### src/rtl/func_arbiter.sv
// func_arbiter: round-robin front end that shares one combinational FUNC
// datapath between N_REQ requesters. A granted request is latched onto the
// FUNC input group for a class-dependent number of cycles. The matching FUNC
// result is then held in a response register under a valid/ready handshake.
module func_arbiter #(
  parameter int N_REQ    = 4,
  parameter int WORD_W   = 16,
  parameter int CARRY_W  = 1,
  parameter int CONF_W   = 4,
  parameter int MULT_LAT = 2,
  parameter int ID_W     = 2
) (
  input  logic                        CLK,
  input  logic                        RST_N,
  input  logic [N_REQ-1:0]            REQ_VALID,
  output logic [N_REQ-1:0]            REQ_READY,
  input  logic [N_REQ*CONF_W-1:0]     REQ_CONF,
  input  logic [N_REQ*2-1:0]          REQ_CLASS,
  input  logic [N_REQ*WORD_W-1:0]     REQ_A,
  input  logic [N_REQ*WORD_W-1:0]     REQ_B,
  input  logic [N_REQ*CARRY_W-1:0]    REQ_C_A,
  input  logic [N_REQ*CARRY_W-1:0]    REQ_C_B,
  output logic [CONF_W-1:0]           FU_CONF_ALU,
  output logic [1:0]                  FU_CLASS,
  output logic [WORD_W-1:0]           FU_A,
  output logic [WORD_W-1:0]           FU_B,
  output logic [CARRY_W-1:0]          FU_C_A,
  output logic [CARRY_W-1:0]          FU_C_B,
  input  logic [WORD_W-1:0]           FU_ADD_SUB_OUT,
  input  logic [WORD_W-1:0]           FU_MULT_OUT,
  input  logic [WORD_W-1:0]           FU_SHIFT_OUT,
  input  logic [WORD_W-1:0]           FU_LOGIC_OUT,
  input  logic [CARRY_W-1:0]          FU_ADD_SUB_OUT_C,
  input  logic [CARRY_W-1:0]          FU_MULT_OUT_C,
  input  logic [CARRY_W-1:0]          FU_SHIFT_OUT_C,
  input  logic [CARRY_W-1:0]          FU_LOGIC_OUT_C,
  output logic                        RSP_VALID,
  input  logic                        RSP_READY,
  output logic [ID_W-1:0]             RSP_ID,
  output logic [WORD_W-1:0]           RSP_DATA,
  output logic [CARRY_W-1:0]          RSP_C,
  output logic                        BUSY
);

  typedef enum logic [1:0] {
    S_IDLE = 2'd0,
    S_EXEC = 2'd1,
    S_RESP = 2'd2
  } state_t;

  localparam logic [1:0] CLS_ADD_SUB = 2'd0;
  localparam logic [1:0] CLS_MULT    = 2'd1;
  localparam logic [1:0] CLS_SHIFT   = 2'd2;
  localparam logic [1:0] CLS_LOGIC   = 2'd3;

  // The counter only has to hold MULT_LAT-1, the longest EXEC extension.
  localparam int             CNT_W    = (MULT_LAT > 1) ? $clog2(MULT_LAT) : 1;
  localparam logic [CNT_W-1:0] MULT_CNT = CNT_W'(MULT_LAT - 1);

  state_t             state;
  state_t             state_nxt;
  logic [ID_W-1:0]    ptr;
  logic [CNT_W-1:0]   cnt;
  logic               grant_any;
  logic [ID_W-1:0]    grant_idx;
  logic               accept;
  logic [1:0]         grant_class;
  logic [WORD_W-1:0]  sel_data;
  logic [CARRY_W-1:0] sel_c;

  // Round-robin search: first valid index strictly after ptr, wrapping.
  // Scanning from the far end down lets the nearest hit win without a break.
  always_comb begin
    // NOTE: every always_comb output gets a default first, so no path can
    // leave it unassigned and infer a latch.
    grant_any = 1'b0;
    grant_idx = '0;
    for (int k = N_REQ; k >= 1; k--) begin
      if (REQ_VALID[(int'(ptr) + k) % N_REQ]) begin
        grant_any = 1'b1;
        grant_idx = ID_W'((int'(ptr) + k) % N_REQ);
      end
    end
  end

  assign accept      = (state == S_IDLE) && grant_any;
  assign grant_class = REQ_CLASS[grant_idx*2 +: 2];

  // Pick the FUNC result that matches the latched operation class.
  always_comb begin
    sel_data = FU_ADD_SUB_OUT;
    sel_c    = FU_ADD_SUB_OUT_C;
    case (FU_CLASS)
      CLS_ADD_SUB: begin sel_data = FU_ADD_SUB_OUT; sel_c = FU_ADD_SUB_OUT_C; end
      CLS_MULT:    begin sel_data = FU_MULT_OUT;    sel_c = FU_MULT_OUT_C;    end
      CLS_SHIFT:   begin sel_data = FU_SHIFT_OUT;   sel_c = FU_SHIFT_OUT_C;   end
      CLS_LOGIC:   begin sel_data = FU_LOGIC_OUT;   sel_c = FU_LOGIC_OUT_C;   end
      default:     begin sel_data = FU_ADD_SUB_OUT; sel_c = FU_ADD_SUB_OUT_C; end
    endcase
  end

  // State register.
  always_ff @(posedge CLK or negedge RST_N) begin
    // NOTE: sequential state uses non-blocking assignments so every flop
    // samples pre-edge values regardless of block ordering.
    if (!RST_N) state <= S_IDLE;
    else        state <= state_nxt;
  end

  // Next-state logic.
  always_comb begin
    state_nxt = state;
    case (state)
      S_IDLE:  if (grant_any)     state_nxt = S_EXEC;
      S_EXEC:  if (cnt == '0)     state_nxt = S_RESP;
      S_RESP:  if (RSP_READY)     state_nxt = S_IDLE;
      default:                    state_nxt = S_IDLE;
    endcase
  end

  // FSM outputs; the grant is withheld while reset is asserted.
  always_comb begin
    REQ_READY = '0;
    if ((state == S_IDLE) && grant_any && RST_N) REQ_READY[grant_idx] = 1'b1;
    RSP_VALID = (state == S_RESP);
    BUSY      = (state != S_IDLE);
  end

  // Operation latch, EXEC counter and response capture. FU_* hold their
  // values outside EXEC so FUNC sees stable inputs until the next grant.
  always_ff @(posedge CLK or negedge RST_N) begin
    if (!RST_N) begin
      ptr         <= ID_W'(N_REQ - 1);
      cnt         <= '0;
      FU_CONF_ALU <= '0;
      FU_CLASS    <= '0;
      FU_A        <= '0;
      FU_B        <= '0;
      FU_C_A      <= '0;
      FU_C_B      <= '0;
      RSP_ID      <= '0;
      RSP_DATA    <= '0;
      RSP_C       <= '0;
    end else if (accept) begin
      ptr         <= grant_idx;
      RSP_ID      <= grant_idx;
      FU_CONF_ALU <= REQ_CONF[grant_idx*CONF_W +: CONF_W];
      FU_CLASS    <= grant_class;
      FU_A        <= REQ_A[grant_idx*WORD_W +: WORD_W];
      FU_B        <= REQ_B[grant_idx*WORD_W +: WORD_W];
      FU_C_A      <= REQ_C_A[grant_idx*CARRY_W +: CARRY_W];
      FU_C_B      <= REQ_C_B[grant_idx*CARRY_W +: CARRY_W];
      cnt         <= (grant_class == CLS_MULT) ? MULT_CNT : '0;
    end else if (state == S_EXEC) begin
      if (cnt != '0) begin
        cnt <= cnt - 1'b1;
      end else begin
        RSP_DATA <= sel_data;
        RSP_C    <= sel_c;
      end
    end
  end

endmodule

### config.mk
export PLATFORM = asap7
export DESIGN_NAME = func_arbiter
export DESIGN_NICKNAME = d
export VERILOG_FILES = /design/src/rtl/func_arbiter.sv
export SDC_FILE = /design/constraint.sdc
export NUM_CORES = 1
export LEC_CHECK = 0
export BUFFER_PORTS_ARGS = -buffer_cell BUFx4_ASAP7_75t_R
export CORE_MARGIN = 1.5
export CORE_UTILIZATION = 52
export CORNER = TC
export DETAILED_ROUTE_END_ITERATION = 10
export GPL_ROUTABILITY_DRIVEN = 0
export PLACE_DENSITY = 0.89
export SLEW_MARGIN = 20
export SYNTH_ARGS = -nofsm -noshare
export SYNTH_HDL_FRONTEND = slang
export SYNTH_SLANG_ARGS = --single-unit
### constraint.sdc
# times in ps, capacitances in fF
create_clock -name CLK -period 810 [get_ports CLK]
set_input_delay 81 -clock CLK [delete_from_list [all_inputs] [get_ports CLK]]
set_output_delay 81 -clock CLK [all_outputs]
set_load 5 [all_outputs]
Yosys cells after proc, flatten, opt, wreduce, memory -nomap -nowiden
Cells that the tools add are included.

word-level totals
  register bits = 64
  bits of input ports = 235
  word-level logic and storage cells = 90

cells by class
  reductions and logical operators = 13
  eq/ne operators = 9
  shifts and indexed selects = 6
  bitwise operators = 6
  order comparisons = 6
  add/sub/neg operators = 5
  mux-type cells = 33

operators with widths
  operator                                                                      number
  64-bit by 7-bit variable part select with 16-bit output                       2
  16-bit one-hot mux with 4 select lines                                        1
  1-bit 2-to-1 mux                                                              17
  3-bit by 4-bit less-than comparator with 1-bit output, second input constant  4
  16-bit by 5-bit variable part select with 4-bit output                        1
  2-bit 2-to-1 mux                                                              7
  1-bit binary-select mux with 2-bit select                                     4
  2-bit OR reduction                                                            4
  4-bit by 3-bit variable part select with 1-bit output                         2
  8-bit by 4-bit variable part select with 2-bit output                         1
  2-bit by 1-bit == test with 1-bit output, second input constant               3
  2-bit == test, second input constant                                          3
  2-bit one-hot mux with 3 select lines                                         1
  3-bit AND reduction                                                           2
  2-bit by 1-bit adder with 2-bit output, second input constant                 2
  2-bit adder, second input constant                                            2
  1-bit AND, first input constant                                               4
  2-bit logical NOT                                                             2
  4-bit 2-to-1 mux                                                              1
  2-bit != test, second input constant                                          2
  1-bit one-hot mux with 4 select lines                                         1
  2-bit nonzero test                                                            2
  1-bit logical AND                                                             3
  2-bit by 3-bit less-than comparator with 1-bit output, second input constant  1
  5 further kinds                                                               6

Longest topological paths before layout
  depth after elaboration = 15
  depth in mapped cells = 8

Least setup slack after synthesis
OpenSTA, ideal clock, no wires.

  path type = reg-to-output
  from = reg ptr[1]
  to = out REQ_READY[3]
  buffers on the path = 1
  arrival time = 282.5 ps
  path slack = 446.5 ps
  stages on the path, launching flop included = 7
  cells stage by stage = DFFASRHQNx1 INVx2 AND3x1 AO21x2 OA211x2 BUFx6f AND3x1

between the ends
  cells in the longest elaborated chain, start to end = 13
  elaborated cells on any way between the ends = 32

RTL lines
  element                                                                                                                                               line    source
  start: declaration                                                                                                                                    62      logic [ID_W-1:0] ptr;
  start signal: assignment                                                                                                                              133     ptr <= ID_W'(N_REQ - 1);
  start signal: assignment                                                                                                                              145     ptr <= grant_idx;
  2-bit by 1-bit adder with 2-bit output                                                                                                                79, 81
  1-bit binary-select mux with 2-bit select                                                                                                             79      if (REQ_VALID[(int'(ptr) + k) % N_REQ]) begin
  1-bit 2-to-1 mux (implied by the code) (2 in a row)                                                                                                   79
  2-bit 2-to-1 mux (4 in a row)                                                                                                                         79
  2-bit by 3-bit less-than comparator with 1-bit output (implied by the code) / 2-bit by 1-bit >= comparator with 1-bit output (equally long branches)  124     if ((state == S_IDLE) && grant_any && RST_N) REQ_READY[grant_idx] = 1'b1;
  1-bit logical AND (implied by the code)                                                                                                               124
  1-bit 2-to-1 mux (implied by the code)                                                                                                                124
  1-bit demux with 2-bit select                                                                                                                         124
  4-bit 2-to-1 mux (*)                                                                                                                                  124
  end: declaration                                                                                                                                      16      output logic [N_REQ-1:0] REQ_READY,

Every way passes the cells marked *; elsewhere a longest branch is shown, timed or not. The select of a mux whose other input is x is not followed.

Worst setup path after layout
Ends and elaborated chain as after synthesis.

==> qor.txt <==
H-tree Lvls - 3
P_sw - 370 uW
Min Clock Period, post-route - 566 ps
Synth-to-Final Area Change - 47.2%
share of post-route cells with drive strength above 1 - 0.559
power density cells - 8110 mW/mm^2
Final Net Count - 1151
most frequent cells in the layout - BUFx4, INVx1, OA21x2
relative slew slack - 0.366
largest net degree at the start of global routing - 69
Post-CTS Setup Bufs - 0
cts-stage hold buffer count - 0
CTS tree - built
Hold WS - 33.0 ps
TNS Setup - 0 ps
Worst setup SP type - flop
Resized Gates After CTS - 0
Final Slew Violations - 0
clock latency on the worst-skew pair - 63 ps
Max Cap Viol - 0
Logic pwr share - 0.690
vias in the first global route - 6928
CTS root buffer - BUFx4
r2r startpoint - ptr[1]
xor and xnor area share after synthesis - 0
Clock Sinks - 64
outcome - finished, final reports clean
Synth top area share - 0.330
register bit total from synthesis - 64
Setup Viol. Count Final - 0
Avg Synthesized Cell Area - 0.126 sq um
synthesized-area fraction occupied by adder cells - 0
Iteration-0 DRC Markers - 264
warnings from Yosys - 1
crit path kind - reg2out
Std-Cell Rows - 43
switching share of power - 0.422
io pins - 300
DR vias/cell - 7.41
area share of and/or/nand/nor cells after synthesis - 0.121
largest family of logic cells by synthesized area - compound AO/OA/AOI/OAI gates
critical path capture point type - primary output
dominant cell type by area after synthesis - DFFASRHQNx1
WL/cell - 2.51 um
register area share after synthesis - 0.330
worst endpoint required time - 729 ps
Max clock buf depth - 2
Final period util - 0.698
input/output buffers - 299
Synth Cell Area - 73.5 sq um
final hold violations - 0
Worst Setup SP - ptr[1]
VDD IR-drop max - 3920 uV
critical path peak fanout - 42
worst slew pin tran - 203 ps
DR pass1 iterations - 4
fmax - 1770 MHz
Die ar. - 222 sq um
first-pass GRT wire length - 3780 um
total wire length - 2530 um
Hold Path Class - in2async
Power Total - 878 uW
sequential share of power - 0.223
DRC viols - 0
Synth Instances - 585
die height - 14.9 um
Synth area leaders - DFFASRHQNx1, OA21x2, AO221x1
WP data arrival - 485 ps
grt ovf - 0
Pleak - 86.1 nW
ANT nets after route - 0
Die W - 14.9 um
clk_skew - 3.86 ps
Int Pwr - 507 uW
total CTS buffers - 9
ANT cells - 0
clk slew on worst S/H paths - 22 ps
post-synth cell types - 27
GRT Util Overall - 0.134
RSZ-0062 raised after global routing - false
Initial Utilization - 0.535
core area - 137 sq um
post-synthesis compound-gate area fraction - 0.432
Clk network pwr share - 0.088
HPWL after detailed placement - 1970 um
commonest non-fill, non-tap cell in the layout - BUFx4
Vias - 7458
[kinds of logic after synthesis]
logic type	Yosys count
DFF	64
buffers and inverters	156
AOI/OAI and AO/OA	263
and+or+nand+nor	101
other	1
[Yosys cell counts (all sizes together)]
master	number
INV	105
OA21	98
DFFASRHQN	64
BUF	51
AND3	47
OA211	41
NAND2	40
AO221	39
OA22	38
OAI21	21
AO21	12
AOI21	5
AND2	4
NOR2	4
AO211	3
AND4	2
AO22	2
AOI22	2
OR2	2
OR3	2
AO31	1
AO32	1
TIEHI	1
[power by group through the flow]
stage	sequential [mW]	clock (mW)	combinational, mW
final	0.195	0.0770	0.605
after global routing	0.198	0.0810	0.627
after CTS	0.196	0.0776	0.602
after detailed placement	0.199	0	0.601
after global placement	0.198	0	0.594
after floorplan	0.189	0	0.468
[metrics by stage]
stage               cell area (sq um)   util  std cells  setup slack, ps
floorplan                        76.3      -        648              446
global placement                  106  0.771        989              303
detailed placement                106  0.771        989              297
CTS                               108  0.786       1005              244
global route                      108  0.788       1007              226
finish                            108  0.788       1007              244
[sequential cells by signal, indices dropped and copies added (netlist names)]
signal,cells
ptr,2
FU_B,16
FU_CONF_ALU,4
FU_C_B,1
FU_C_A,1
state,2
RSP_C,1
RSP_ID,2
FU_A,16
FU_CLASS,2
cnt,1
RSP_DATA,16
[worst max-delay path: stages, from the launching register on]
cell         delay (ps)
DFFASRHQNx1          85
INVx2                30
AND3x1               49
AO21x2               82
OA211x2              98
AND3x1               36
BUFx4                30
[metal layers]
layer | GRT usage | wire (um) | share of wire
M7 | 0 | 0 | 0
M6 | 0 | 0 | 0
M5 | 0.0977 | 302 | 0.12
M4 | 0.0785 | 424 | 0.17
M3 | 0.233 | 1070 | 0.42
M2 | 0.261 | 736 | 0.29
[worst paths after layout]
kind | endpoint | depth (start not counted) | slack (ps)
min | RSP_DATA[8] | 1 | 33
max in group asynchronous | ptr[0] | 1 | 668
min in group CLK | state[1] | 3 | 48
max | REQ_READY[3] | 6 | 244
min reg2reg | FU_CLASS[1] | 1 | 57
max reg2reg | FU_A[9] | 6 | 364
[area by class of cell]
type / count / area [sq um]
multi-input combinational: 364 / 40.6
clock buffer: 15 / 1.90
clock inverter: 1 / 0.0729
fill: 702 / 29.1
inverter: 105 / 4.62
timing repair buffer: 308 / 31.4
tap: 86 / 2.51
sequential: 64 / 24.3
tie: 64 / 2.80
No activity file was read; power rests on OpenSTA's default activity.
